### src/rtl/apb4_master_pkg.sv
// Shared types and default constants for the APB4 requester.
package apb4_master_pkg;

  typedef enum logic [1:0] {
    ST_IDLE   = 2'd0,
    ST_SETUP  = 2'd1,
    ST_ACCESS = 2'd2,
    ST_RESP   = 2'd3
  } state_e;

  localparam int unsigned DEF_ADDR_WIDTH = 32;
  localparam int unsigned DEF_DATA_WIDTH = 32;
  localparam int unsigned DEF_TIMEOUT    = 256;

  // Wait-counter width: ceil(log2(tmo+1)), at least one bit so a disabled
  // timeout still yields a legal vector.
  function automatic int unsigned cnt_width(input int unsigned tmo);
    int unsigned w;
    w = unsigned'($clog2(tmo + 1));
    return (w == 0) ? 1 : w;
  endfunction

endpackage

### src/rtl/dffr.sv
// Shared register primitive: D flop with asynchronous active-low reset.
module dffr #(
  parameter int unsigned     WIDTH   = 1,
  parameter logic [WIDTH-1:0] RST_VAL = '0
) (
  input  logic             clk,
  input  logic             rst_n,
  input  logic [WIDTH-1:0] d,
  output logic [WIDTH-1:0] q
);

  // Register with asynchronous reset to RST_VAL.
  always_ff @(posedge clk or negedge rst_n) begin
    if (!rst_n) q <= RST_VAL;
    else        q <= d;
  end

endmodule

### src/rtl/apb4_master.sv
// APB4 requester: one outstanding transaction, command/response handshakes,
// optional ACCESS-phase timeout.
module apb4_master
  import apb4_master_pkg::*;
#(
  parameter int unsigned ADDR_WIDTH = DEF_ADDR_WIDTH,
  parameter int unsigned DATA_WIDTH = DEF_DATA_WIDTH,
  parameter int unsigned TIMEOUT    = DEF_TIMEOUT
) (
  input  logic                    pclk,
  input  logic                    presetn,
  input  logic                    req_valid_i,
  output logic                    req_ready_o,
  input  logic                    req_write_i,
  input  logic [ADDR_WIDTH-1:0]   req_addr_i,
  input  logic [DATA_WIDTH-1:0]   req_wdata_i,
  input  logic [DATA_WIDTH/8-1:0] req_strb_i,
  input  logic [2:0]              req_prot_i,
  output logic                    rsp_valid_o,
  input  logic                    rsp_ready_i,
  output logic [DATA_WIDTH-1:0]   rsp_rdata_o,
  output logic                    rsp_err_o,
  output logic                    rsp_tmo_o,
  output logic [ADDR_WIDTH-1:0]   paddr,
  output logic [2:0]              pprot,
  output logic                    psel,
  output logic                    penable,
  output logic                    pwrite,
  output logic [DATA_WIDTH-1:0]   pwdata,
  output logic [DATA_WIDTH/8-1:0] pstrb,
  input  logic [DATA_WIDTH-1:0]   prdata,
  input  logic                    pready,
  input  logic                    pslverr
);

  localparam int unsigned    SW       = DATA_WIDTH / 8;
  localparam int unsigned    CW       = cnt_width(TIMEOUT);
  localparam bit             TMO_EN   = (TIMEOUT != 0);
  localparam logic [CW-1:0]  TMO_LAST = TMO_EN ? CW'(TIMEOUT - 1) : '0;
  localparam logic [CW-1:0]  CNT_MAX  = '1;

  state_e                 state_d;
  logic [1:0]             state_q;
  logic                   write_d, write_q;
  logic [ADDR_WIDTH-1:0]  addr_d, addr_q;
  logic [DATA_WIDTH-1:0]  wdata_d, wdata_q;
  logic [SW-1:0]          strb_d, strb_q;
  logic [2:0]             prot_d, prot_q;
  logic [CW-1:0]          cnt_d, cnt_q;
  logic [DATA_WIDTH-1:0]  rdata_d, rdata_q;
  logic                   err_d, err_q;
  logic                   tmo_d, tmo_q;

  // Next-state, holding-register, wait-counter and response-register logic.
  always_comb begin
    state_d = state_e'(state_q);
    write_d = write_q;
    addr_d  = addr_q;
    wdata_d = wdata_q;
    strb_d  = strb_q;
    prot_d  = prot_q;
    cnt_d   = cnt_q;
    rdata_d = rdata_q;
    err_d   = err_q;
    tmo_d   = tmo_q;
    case (state_q)
      ST_IDLE: begin
        if (req_valid_i) begin
          write_d = req_write_i;
          addr_d  = req_addr_i;
          wdata_d = req_wdata_i;
          strb_d  = req_write_i ? req_strb_i : '0;
          prot_d  = req_prot_i;
          state_d = ST_SETUP;
        end
      end
      ST_SETUP: begin
        cnt_d   = '0;
        state_d = ST_ACCESS;
      end
      ST_ACCESS: begin
        // pready wins over the timeout on the final allowed cycle.
        if (pready) begin
          rdata_d = write_q ? '0 : prdata;
          err_d   = pslverr;
          tmo_d   = 1'b0;
          state_d = ST_RESP;
        end else if (TMO_EN && (cnt_q == TMO_LAST)) begin
          rdata_d = '0;
          err_d   = 1'b1;
          tmo_d   = 1'b1;
          state_d = ST_RESP;
        end else if (cnt_q != CNT_MAX) begin
          cnt_d = cnt_q + 1'b1;
        end
      end
      ST_RESP: begin
        if (rsp_ready_i) state_d = ST_IDLE;
      end
      default: state_d = ST_IDLE;
    endcase
  end

  dffr #(.WIDTH(2), .RST_VAL(ST_IDLE)) u_state (
    .clk(pclk), .rst_n(presetn), .d(state_d), .q(state_q));
  dffr #(.WIDTH(1)) u_write (
    .clk(pclk), .rst_n(presetn), .d(write_d), .q(write_q));
  dffr #(.WIDTH(ADDR_WIDTH)) u_addr (
    .clk(pclk), .rst_n(presetn), .d(addr_d), .q(addr_q));
  dffr #(.WIDTH(DATA_WIDTH)) u_wdata (
    .clk(pclk), .rst_n(presetn), .d(wdata_d), .q(wdata_q));
  dffr #(.WIDTH(SW)) u_strb (
    .clk(pclk), .rst_n(presetn), .d(strb_d), .q(strb_q));
  dffr #(.WIDTH(3)) u_prot (
    .clk(pclk), .rst_n(presetn), .d(prot_d), .q(prot_q));
  dffr #(.WIDTH(CW)) u_cnt (
    .clk(pclk), .rst_n(presetn), .d(cnt_d), .q(cnt_q));
  dffr #(.WIDTH(DATA_WIDTH)) u_rdata (
    .clk(pclk), .rst_n(presetn), .d(rdata_d), .q(rdata_q));
  dffr #(.WIDTH(1)) u_err (
    .clk(pclk), .rst_n(presetn), .d(err_d), .q(err_q));
  dffr #(.WIDTH(1)) u_tmo (
    .clk(pclk), .rst_n(presetn), .d(tmo_d), .q(tmo_q));

  assign req_ready_o = (state_q == ST_IDLE);
  assign psel        = (state_q == ST_SETUP) || (state_q == ST_ACCESS);
  assign penable     = (state_q == ST_ACCESS);
  assign pwrite      = write_q;
  assign paddr       = addr_q;
  assign pwdata      = wdata_q;
  assign pstrb       = strb_q;
  assign pprot       = prot_q;
  assign rsp_valid_o = (state_q == ST_RESP);
  assign rsp_rdata_o = rdata_q;
  assign rsp_err_o   = err_q;
  assign rsp_tmo_o   = tmo_q;

endmodule

### config.mk
export PLATFORM = asap7
export DESIGN_NAME = apb4_master
export DESIGN_NICKNAME = d
export VERILOG_FILES = /design/src/rtl/apb4_master_pkg.sv /design/src/rtl/dffr.sv /design/src/rtl/apb4_master.sv
export SDC_FILE = /design/constraint.sdc
export NUM_CORES = 1
export LEC_CHECK = 0
export BUFFER_PORTS_ARGS = -buffer_cell BUFx2_ASAP7_75t_R
export CAP_MARGIN = 10
export CORE_ASPECT_RATIO = 1.1
export CORE_MARGIN = 1.5
export CORE_UTILIZATION = 35
export CORNER = TC
export DETAILED_ROUTE_END_ITERATION = 16
export PLACE_DENSITY = 0.66
export SETUP_SLACK_MARGIN = 10.0
export SLEW_MARGIN = 5
export SYNTH_ARGS = -nofsm -noshare
export SYNTH_HDL_FRONTEND = slang
export SYNTH_SLANG_ARGS = --single-unit
### constraint.sdc
# times in ps, capacitances in fF
create_clock -name pclk -period 280 [get_ports pclk]
set_input_delay 42 -clock pclk [delete_from_list [all_inputs] [get_ports pclk]]
set_output_delay 42 -clock pclk [all_outputs]
set_load 5 [all_outputs]
# Word level (Yosys, flattened, before mapping)
# Index checks and enable logic that the tools add are counted.
dict set report classes {
  n_reduce_logical 8
  eq_ne 11
  muxes 16
  n_addsub 1
}
# op n
set op_table {}
lappend op_table {{32-bit 2-to-1 mux} 3}
lappend op_table {{9-bit 2-to-1 mux} 3}
lappend op_table {{9-bit case mux with 2 select lines} 1}
lappend op_table {{9-bit by 1-bit adder with 9-bit output, second input constant} 1}
lappend op_table {{9-bit by 8-bit == test with 1-bit output, second input constant} 1}
lappend op_table {{9-bit inequality test, second input constant} 1}
lappend op_table {{2-bit 2-to-1 mux} 4}
lappend op_table {{2-bit case mux with 4 select lines} 1}
lappend op_table {{2-bit inequality test, second input constant} 3}
lappend op_table {{2-bit == test, second input constant} 2}
lappend op_table {{4-bit 2-to-1 mux} 1}
lappend op_table {{2-bit by 1-bit inequality test with 1-bit output, second input constant} 2}
lappend op_table {{2-bit AND reduction} 2}
lappend op_table {{4-bit AND reduction} 1}
lappend op_table {{2-bit nonzero test} 2}
lappend op_table {{1-bit 2-to-1 mux} 3}
lappend op_table {{3-bit by 1-bit inequality test with 1-bit output, second input constant} 1}
lappend op_table {{3-bit AND reduction} 1}
lappend op_table {{2-bit by 1-bit == test with 1-bit output, second input constant} 1}
lappend op_table {{2-bit logical NOT} 1}
lappend op_table {{1-bit logical OR} 1}
dict set report totals {
  inputBits 110
  out_inout_bits 110
  reg_bits 117
  wordCells 46
}

# Depth between registers and ports, before layout
# Gate-level depths: netlist of run 1.
dict set report depth {
  ltp_word 5
  ltp_mapped 6
  depth_no_buf 5
}

# Hierarchy
# From an unflattened synthesis of run 1, not the netlist that was laid out.
dict set report hier_totals {
  hier_cells 517
  hier_area_um2 78.440
}
# mod area_per_inst_um2 instances seq_area_each_um2 cells_each
set modules_own_cells {}
lappend modules_own_cells {{dffr (u_addr ...)} 14.507 3 12.131 65}
lappend modules_own_cells {apb4_master 25.121 1 0.000 273}
lappend modules_own_cells {{dffr (u_cnt)} 4.112 1 3.412 19}
lappend modules_own_cells {{dffr (u_strb)} 1.852 1 1.516 9}
lappend modules_own_cells {{dffr (u_err ...)} 0.496 3 0.379 3}
lappend modules_own_cells {{dffr (u_prot)} 1.400 1 1.137 7}
lappend modules_own_cells {{dffr (u_state)} 0.948 1 0.758 5}

# Least setup slack after synthesis of run 1
# Ideal clock, no wire load.
dict set report synth_timing {
  path_kind {register to register}
  from {register u_cnt.q[0]}
  to {register u_err.q}
  setup_time_ps 26.6
  required_time_ps 253.4
  n_path_buf 1
  arrival_time_ps 286.9
  slack_ps -33.5
  stages_incl_launch_ff 7
  path_cell_list {DFFASRHQNx1 > OR3x1 > OR5x1 > OR3x1 > AO21x2 > BUFx6f > AOI22x1}
}
dict set report synth_between {
  elab_chain_cells 3
}
# item line
set synth_lines {}
lappend synth_lines {{start, declared} dffr.sv:9} ;# output logic [WIDTH-1:0] q
lappend synth_lines {{start signal, assigned} dffr.sv:14} ;# if (!rst_n) q <= RST_VAL;
lappend synth_lines {{start signal, assigned} dffr.sv:15} ;# else q <= d;
lappend synth_lines {{9-bit by 8-bit == test with 1-bit output} apb4_master.sv:88} ;# end else if (TMO_EN && (cnt_q == TMO_LAST)) begin
lappend synth_lines {{2-bit nonzero test (no line)} --}
lappend synth_lines {{2-bit AND reduction (no line)} --}
lappend synth_lines {{end signal, assigned} dffr.sv:14}
lappend synth_lines {{end signal, assigned} dffr.sv:15}
lappend synth_lines {{end, declared} dffr.sv:9}
# No other way between the ends.
# A chain may end at the register's enable or synchronous reset.

# Worst setup path in the final report of run 1
dict set report layout_timing {
  from {register u_cnt.q[0]}
  to {register u_rdata.q[23]}
}
dict set report layout_between {
  elab_chain_cells 3
}
# item line
set layout_lines {}
lappend layout_lines {{9-bit by 8-bit == test with 1-bit output} apb4_master.sv:88}
lappend layout_lines {{2-bit nonzero test (no line)} --}
lappend layout_lines {{2-bit AND reduction (no line)} --}
lappend layout_lines {{end signal, assigned} dffr.sv:14}
lappend layout_lines {{end signal, assigned} dffr.sv:15}
lappend layout_lines {{end, declared} dffr.sv:9}
# No other way between the ends.

==> impl_metrics.py, run 1 <==
metrics = {
    "outcome": {
        "status": "complete, but fails checks",
        "failed_checks": "negative setup slack",
    },
    "route": {
        "wl_um": 2118,
        "ant_nets": 0,
        "wl_m2_um": 713,
        "via_per_inst": 5.920,
        "firstDrtPassIters": 4,
        "drc_errors": 0,
        "dr_wl_m3_um": 956,
        "wl_m4_um": 343,
        "wire_per_inst_um": 1.868,
        "drtIter0Drc": 129,
        "vias": 6713,
    },
    "clock_network": {
        "cts_tree": "done",
        "tritoncts.num_buffers": 17,
        "htreeDepth": 4,
        "cts.sinks": 117,
        "clock-root-buffer": "BUFx4",
        "clkTransAtPathRegs_ps": 14,
        "clockBufferDepth": 2,
        "clk_latency_ps": 82,
    },
    "die": {
        "die_x_um": 16.79,
        "rows": 55,
        "coreArea_um2": 204.5,
        "die-area_um2": 304.9,
        "die_h_um": 18.17,
        "io_pins": 220,
        "initial_core_util_pct": 35.79,
    },
    "worst_hold_path": {
        "hold_path.class": "input port to register",
    },
    "finish": {
        "post_route_cells_drive_above_1_share_pct": 52.05,
        "area_growth_pct": 59.83,
        "final_util_pct": 57.20,
        "antenna_cells": 0,
        "fin_cells": 1134,
        "multiInputGateArea_um2": 21.81,
        "fin_nets": 1121,
        "seq_area_um2": 44.35,
        "fin_area_um2": 117.0,
        "fillers": 983,
    },
    "timing": {
        "fin_crit_ps": 285.9,
        "rsz0062_at_grt": "yes",
        "final.setup_skew_ps": 4.920,
        "layout_setup_ws_ps": -5.884,
        "finalMaxSlewViolations": 0,
        "slew_headroom_pct": 66.73,
        "max_freq_ghz": 3.498,
        "period_share_pct": 102.1,
        "tightest_slew_ps": 106.5,
        "setup_viol": 33,
        "hold_violations": 0,
    },
    "synth": {
        "synth_comb_area_leader": "compound AO/OA/AOI/OAI gates",
        "avgSynthCellArea_um2": 0.1500,
        "syn_area_um2": 73.18,
        "ys_warn_count": 1,
        "synthSimpleGateAreaFrac_pct": 12.35,
        "ys_seq_area_share_pct": 60.61,
        "synth_adder_area_share_pct": 0,
        "ys_ff_latch": 117,
        "netlist.area_leader.share_pct": 60.61,
        "async_reset_ff_share_pct": 100.0,
        "synth_compound_area_share_pct": 16.98,
        "yosys.cell_count.top_type": "INVx1",
        "netlist_top_cells_count": "INVx1, DFFASRHQNx1, AO21x1, AND2x2, AO32x1",
        "synthXorXnorAreaFrac_pct": 0,
        "yosysTopAreaCell": "DFFASRHQNx1",
        "ys.flop_type": "DFFASRHQNx1",
        "synth_area_leaders": "DFFASRHQNx1, AO21x1, AND2x2",
        "synth_cells": 488,
        "synth_cell_types": 25,
    },
    "global_route": {
        "grt_max_degree": 46,
        "gr-total-overflow": 0,
        "grtUsageTotal_pct": 8.341,
        "grt_pass1_vias": 6358,
        "grt_pass1_wl_um": 3259,
    },
    "setup_path": {
        "path_delay_family": "simple AND/OR/NAND/NOR gates",
        "worstSetupPathType": "register to register",
        "critical_path.max_fanout": 6,
        "required_ps": 353,
        "worst-path-buf-inv": 1,
        "endpoint_kind": "register",
        "cpPeakStageDelay_ps": 63,
        "r2r_setup_slack_ps": -6,
        "crit_path_top_delay_cell": "DFFASRHQNx1",
        "worst_ep_arrival_time_ps": 359,
        "crit_chain": "OR3x1 > OR5x1 > OR3x1 > AO21x2 > BUFx6f > AO32x1",
        "cp-start-kind": "register",
        "timing.critical_path.mode_cell": "OR3x1",
    },
    "place": {
        "hpwl_um": 1415,
        "numPortBuffers": 219,
        "post_dp_cell_area_um2": 97.69,
        "pre_cts_ws_ps": 1.824,
        "dp_cells": 930,
        "gp_congestion": 0.5446,
    },
    "pwr": {
        "p_per_area_nw_per_um2": 23300,
        "leakage_nw": 88.88,
        "fin_total_pwr_mw": 2.725,
        "ir_drop_mv": 5.234,
    },
    "run": {
        "drv_cap": 0,
    },
}
==> state kept, by name, summed over array words and instances, names as in the netlist <==
signal,count
u_tmo.q,1
u_state.q,2
u_rdata.q,32
u_err.q,1
u_write.q,1
u_strb.q,4
u_addr.q,32
u_cnt.q,9
u_wdata.q,32
u_prot.q,3
==> cell usage in the layout, fill, tap and decap left out <==
cell,count
BUFx3,35
OA21x2,3
INVx4,3
INVx2,3
AND3x1,14
OA211x2,1
OAI21x1,4
AO32x1,32
AO21x1,74
OAI22x1,1
AO211x2,1
AO221x1,3
BUFx4,1
AND2x2,70
NAND2x2,3
AO21x2,1
INVx1,116
NOR2x1,2
BUFx2,361
AOI22x1,2
OR4x1,1
BUFx6f,15
NOR2x2,1
OR5x1,1
BUFx4f,1
BUFx10,20
TIEHIx1,117
OR2x2,2
DFFASRHQNx1,117
AND2x4,2
NAND2x1,1
AOI21x1,1
INVx3,5
BUFx8,3
NOR3x1,1
OR3x1,4
INVx5,2
==> cell type report <==
type                       count  share of cell area [%]
sequential                   117                   37.92
tie                          117                   4.375
multi-input combinational    225                   18.65
inverter                     119                   4.488
tap                          110                   2.742
clock inverter                10                  0.7105
timing repair buffer         414                   27.44
clock buffer                  22                   3.677
==> what timing repair did <==
item	4_1_cts	5_1_grt
setup buffers	7	15
endpoints found under the hold margin	148	3
pin swaps	12	9
endpoints found under the setup margin	42	87
gates resized for setup	26	10
gates cloned	4	1
hold buffers	144	3
==> cell families (layout without fill, tap and decap cells) <==
group / count (synthesis) / count (layout)
buffers and inverters: 145 / 565
and+or+nand+nor: 102 / 102
other: 1 / 117
DFF: 117 / 117
AOI/OAI and AO/OA: 123 / 123
==> routing by layer <==
layer  up-vias  global-route usage (%)  part of all wire, %
M7           -                       0                    0
M6           0                       0                    0
M5           2                   2.820                  4.9
M4         102                   4.720                   16
M3         568                   15.62                   45
M2        3561                   18.05                   34
M1        2480                       -                    -
==> power breakdown <==
group	internal, mW	switching (mW)	total, mW
logic	0.555	0.810	1.37
clock network	0.330	0.218	0.548
registers	0.746	0.0666	0.813
total	1.63	1.09	2.73
==> final timing paths <==
path                            endpoint   startpoint  cells past startpoint
min reg2reg                      u_tmo.q      u_tmo.q                      1
max reg2reg                u_rdata.q[23]   u_cnt.q[0]                      6
max                        u_rdata.q[23]   u_cnt.q[0]                      6
min                         u_state.q[0]  rsp_ready_i                      4
max in group asynchronous   u_rdata.q[8]      presetn                      5
min in group asynchronous   u_rdata.q[2]      presetn                      4
==> worst register-to-register path, stage by stage (launching register included) <==
cell,delay [ps]
DFFASRHQNx1,63
OR3x1,37
OR5x1,44
OR3x1,33
AO21x2,41
BUFx6f,29
AO32x1,30
==> per-stage QoR <==
stage | hold WS, ps | TNS [ps]
final | 3.635 | -122.9
after global routing | 0.8155 | -360.3
after CTS | 0.1187 | -28.96
after detailed placement | 57.92 | 0
after global placement | 57.51 | 0
after floorplan | 20.84 | -911.3
Power figures use the tool's default switching activity.
==> run 2: changes to the inputs <==
==> constraint.sdc (replaced) <==
# times in ps, capacitances in fF
create_clock -name pclk -period 280 [get_ports pclk]
set_input_delay 42 -clock pclk [delete_from_list [all_inputs] [get_ports pclk]]
set_output_delay 42 -clock pclk [all_outputs]
set_load 10 [all_outputs]
==> impl_metrics.py, run 2 (synthesis gave the netlist of run 1 again) <==
metrics = {
    "clock_network": {
        "cts.sinks": 117,
        "clkTransAtPathRegs_ps": 15,
        "tritoncts.num_buffers": 17,
        "cts_tree": "done",
        "htreeDepth": 4,
        "clk_latency_ps": 82,
        "clockBufferDepth": 2,
        "clock-root-buffer": "BUFx4",
    },
    "route": {
        "wl_um": 2064,
        "drc_errors": 0,
        "via_per_inst": 5.860,
        "wire_per_inst_um": 1.849,
        "firstDrtPassIters": 4,
        "drtIter0Drc": 129,
        "vias": 6540,
        "ant_nets": 0,
    },
    "global_route": {
        "gr-total-overflow": 0,
        "grt_pass1_wl_um": 3138,
        "grtUsageTotal_pct": 7.985,
        "grt_max_degree": 44,
        "grt_pass1_vias": 6183,
    },
    "timing": {
        "setup_viol": 7,
        "hold_violations": 0,
        "slew_headroom_pct": 48.69,
        "final.setup_skew_ps": 5.378,
        "fin_crit_ps": 282.1,
        "layout_setup_ws_ps": -2.101,
        "period_share_pct": 100.8,
        "max_freq_ghz": 3.545,
        "tightest_slew_ps": 164.2,
        "rsz0062_at_grt": "yes",
        "finalMaxSlewViolations": 0,
    },
    "die": {
        "die_h_um": 18.17,
        "io_pins": 220,
        "rows": 55,
        "die-area_um2": 304.9,
        "initial_core_util_pct": 35.79,
        "die_x_um": 16.79,
        "coreArea_um2": 204.5,
    },
    "pwr": {
        "p_per_area_nw_per_um2": 26810,
        "ir_drop_mv": 6.579,
        "leakage_nw": 86.42,
    },
    "finish": {
        "fin_cells": 1116,
        "fillers": 1002,
        "post_route_cells_drive_above_1_share_pct": 51.19,
        "area_growth_pct": 57.58,
        "mostFrequentLayoutCells": "BUFx2, DFFASRHQNx1, TIEHIx1",
        "largest_registers": "u_addr.q: 32 flops, u_rdata.q: 32 flops, u_wdata.q: 32 flops",
        "layout_commonest_cell": "BUFx2",
        "fin_nets": 1106,
        "final_util_pct": 56.39,
        "fin_area_um2": 115.3,
        "antenna_cells": 0,
    },
    "place": {
        "post_dp_cell_area_um2": 97.69,
        "gp_congestion": 0.5624,
        "numPortBuffers": 219,
        "dp_cells": 928,
        "hpwl_um": 1396,
        "pre_cts_ws_ps": -0.1567,
    },
    "setup_path": {
        "required_ps": 353,
        "cp-start-kind": "register",
        "worstSetupPathType": "register to register",
        "worst_ep_arrival_time_ps": 355,
        "endpoint_kind": "register",
        "critical_path.max_fanout": 14,
    },
    "run": {
        "drv_cap": 0,
    },
    "outcome": {
        "failed_checks": "negative setup slack",
        "status": "complete, but fails checks",
    },
    "worst_hold_path": {
        "hold_path.class": "input port to register",
    },
}
-- run 2: cell types whose count changed in the layout (fill, tap and decap cells not counted), moves of 2 or more --
cell	change
BUFx2	+2
BUFx10	+3
BUFx3	-11
BUFx6f	-7
INVx4	-2
-- run 2: layout make-up --
type,instances,area (µm²),share of cell area [%]
Tap cell,110,3.208,2.782
Multi-Input combinational cell,225,21.77,18.88
Clock inverter,6,0.4811,0.4172
Sequential cell,117,44.35,38.46
Timing Repair Buffer,399,30.60,26.54
Tie cell,117,5.118,4.438
Clock buffer,23,4.534,3.932
Inverter,119,5.249,4.552
-- run 2: where the power goes --
part           switching, mW  total, mW  internal [mW]  leakage [nW]
sequential            0.0662      0.813          0.746          19.2
clock                  0.204      0.545          0.341          7.27
combinational           1.20       1.73          0.531          59.9
total                   1.47       3.09           1.62          86.4
-- run 2: worst paths after layout --
check                             from       endpoint  slack [ps]  depth (start not counted)
setup reg to reg            u_cnt.q[2]   u_rdata.q[1]          -2                          6
max in group asynchronous      presetn   u_addr.q[17]         191                          4
hold / removal             rsp_ready_i   u_state.q[0]           6                          4
min in group asynchronous      presetn  u_rdata.q[27]          14                          4
setup / recovery            u_cnt.q[2]   u_rdata.q[1]          -2                          6
hold reg to reg                u_tmo.q        u_tmo.q          58                          1
-- run 2: layer usage --
layer | track usage (%) | wire length (µm)
M3 | 14.58 | 925
M6 | 0 | 0
M7 | 0 | 0
M2 | 17.50 | 709
M4 | 4.502 | 320
M5 | 2.953 | 109
-- run 2: through the flow --
stage	setup TNS [ps]	hold WS (ps)	total power, mW
global route	-198.9	1.822	3.183
floorplan	-919.3	20.84	2.094
global placement	0	57.35	2.439
finish	-4.065	6.007	3.091
CTS	-35.29	0.05825	3.086
detailed placement	-0.1567	57.61	2.447
-- run 2: worst max-delay path: stages (launching register included) --
cell,delay [ps]
DFFASRHQNx1,64
OR3x1,36
OR5x1,47
OR3x1,34
AO21x2,32
BUFx6f,24
AO32x1,34
-- run 2: timing repair --
item                                    CTS  global route
hold endpoints to repair                145             9
pin swaps                                 3             6
resized for setup                        21             4
setup buffers                             7             3
hold buffers                            140             9
endpoints found under the setup margin   41            65
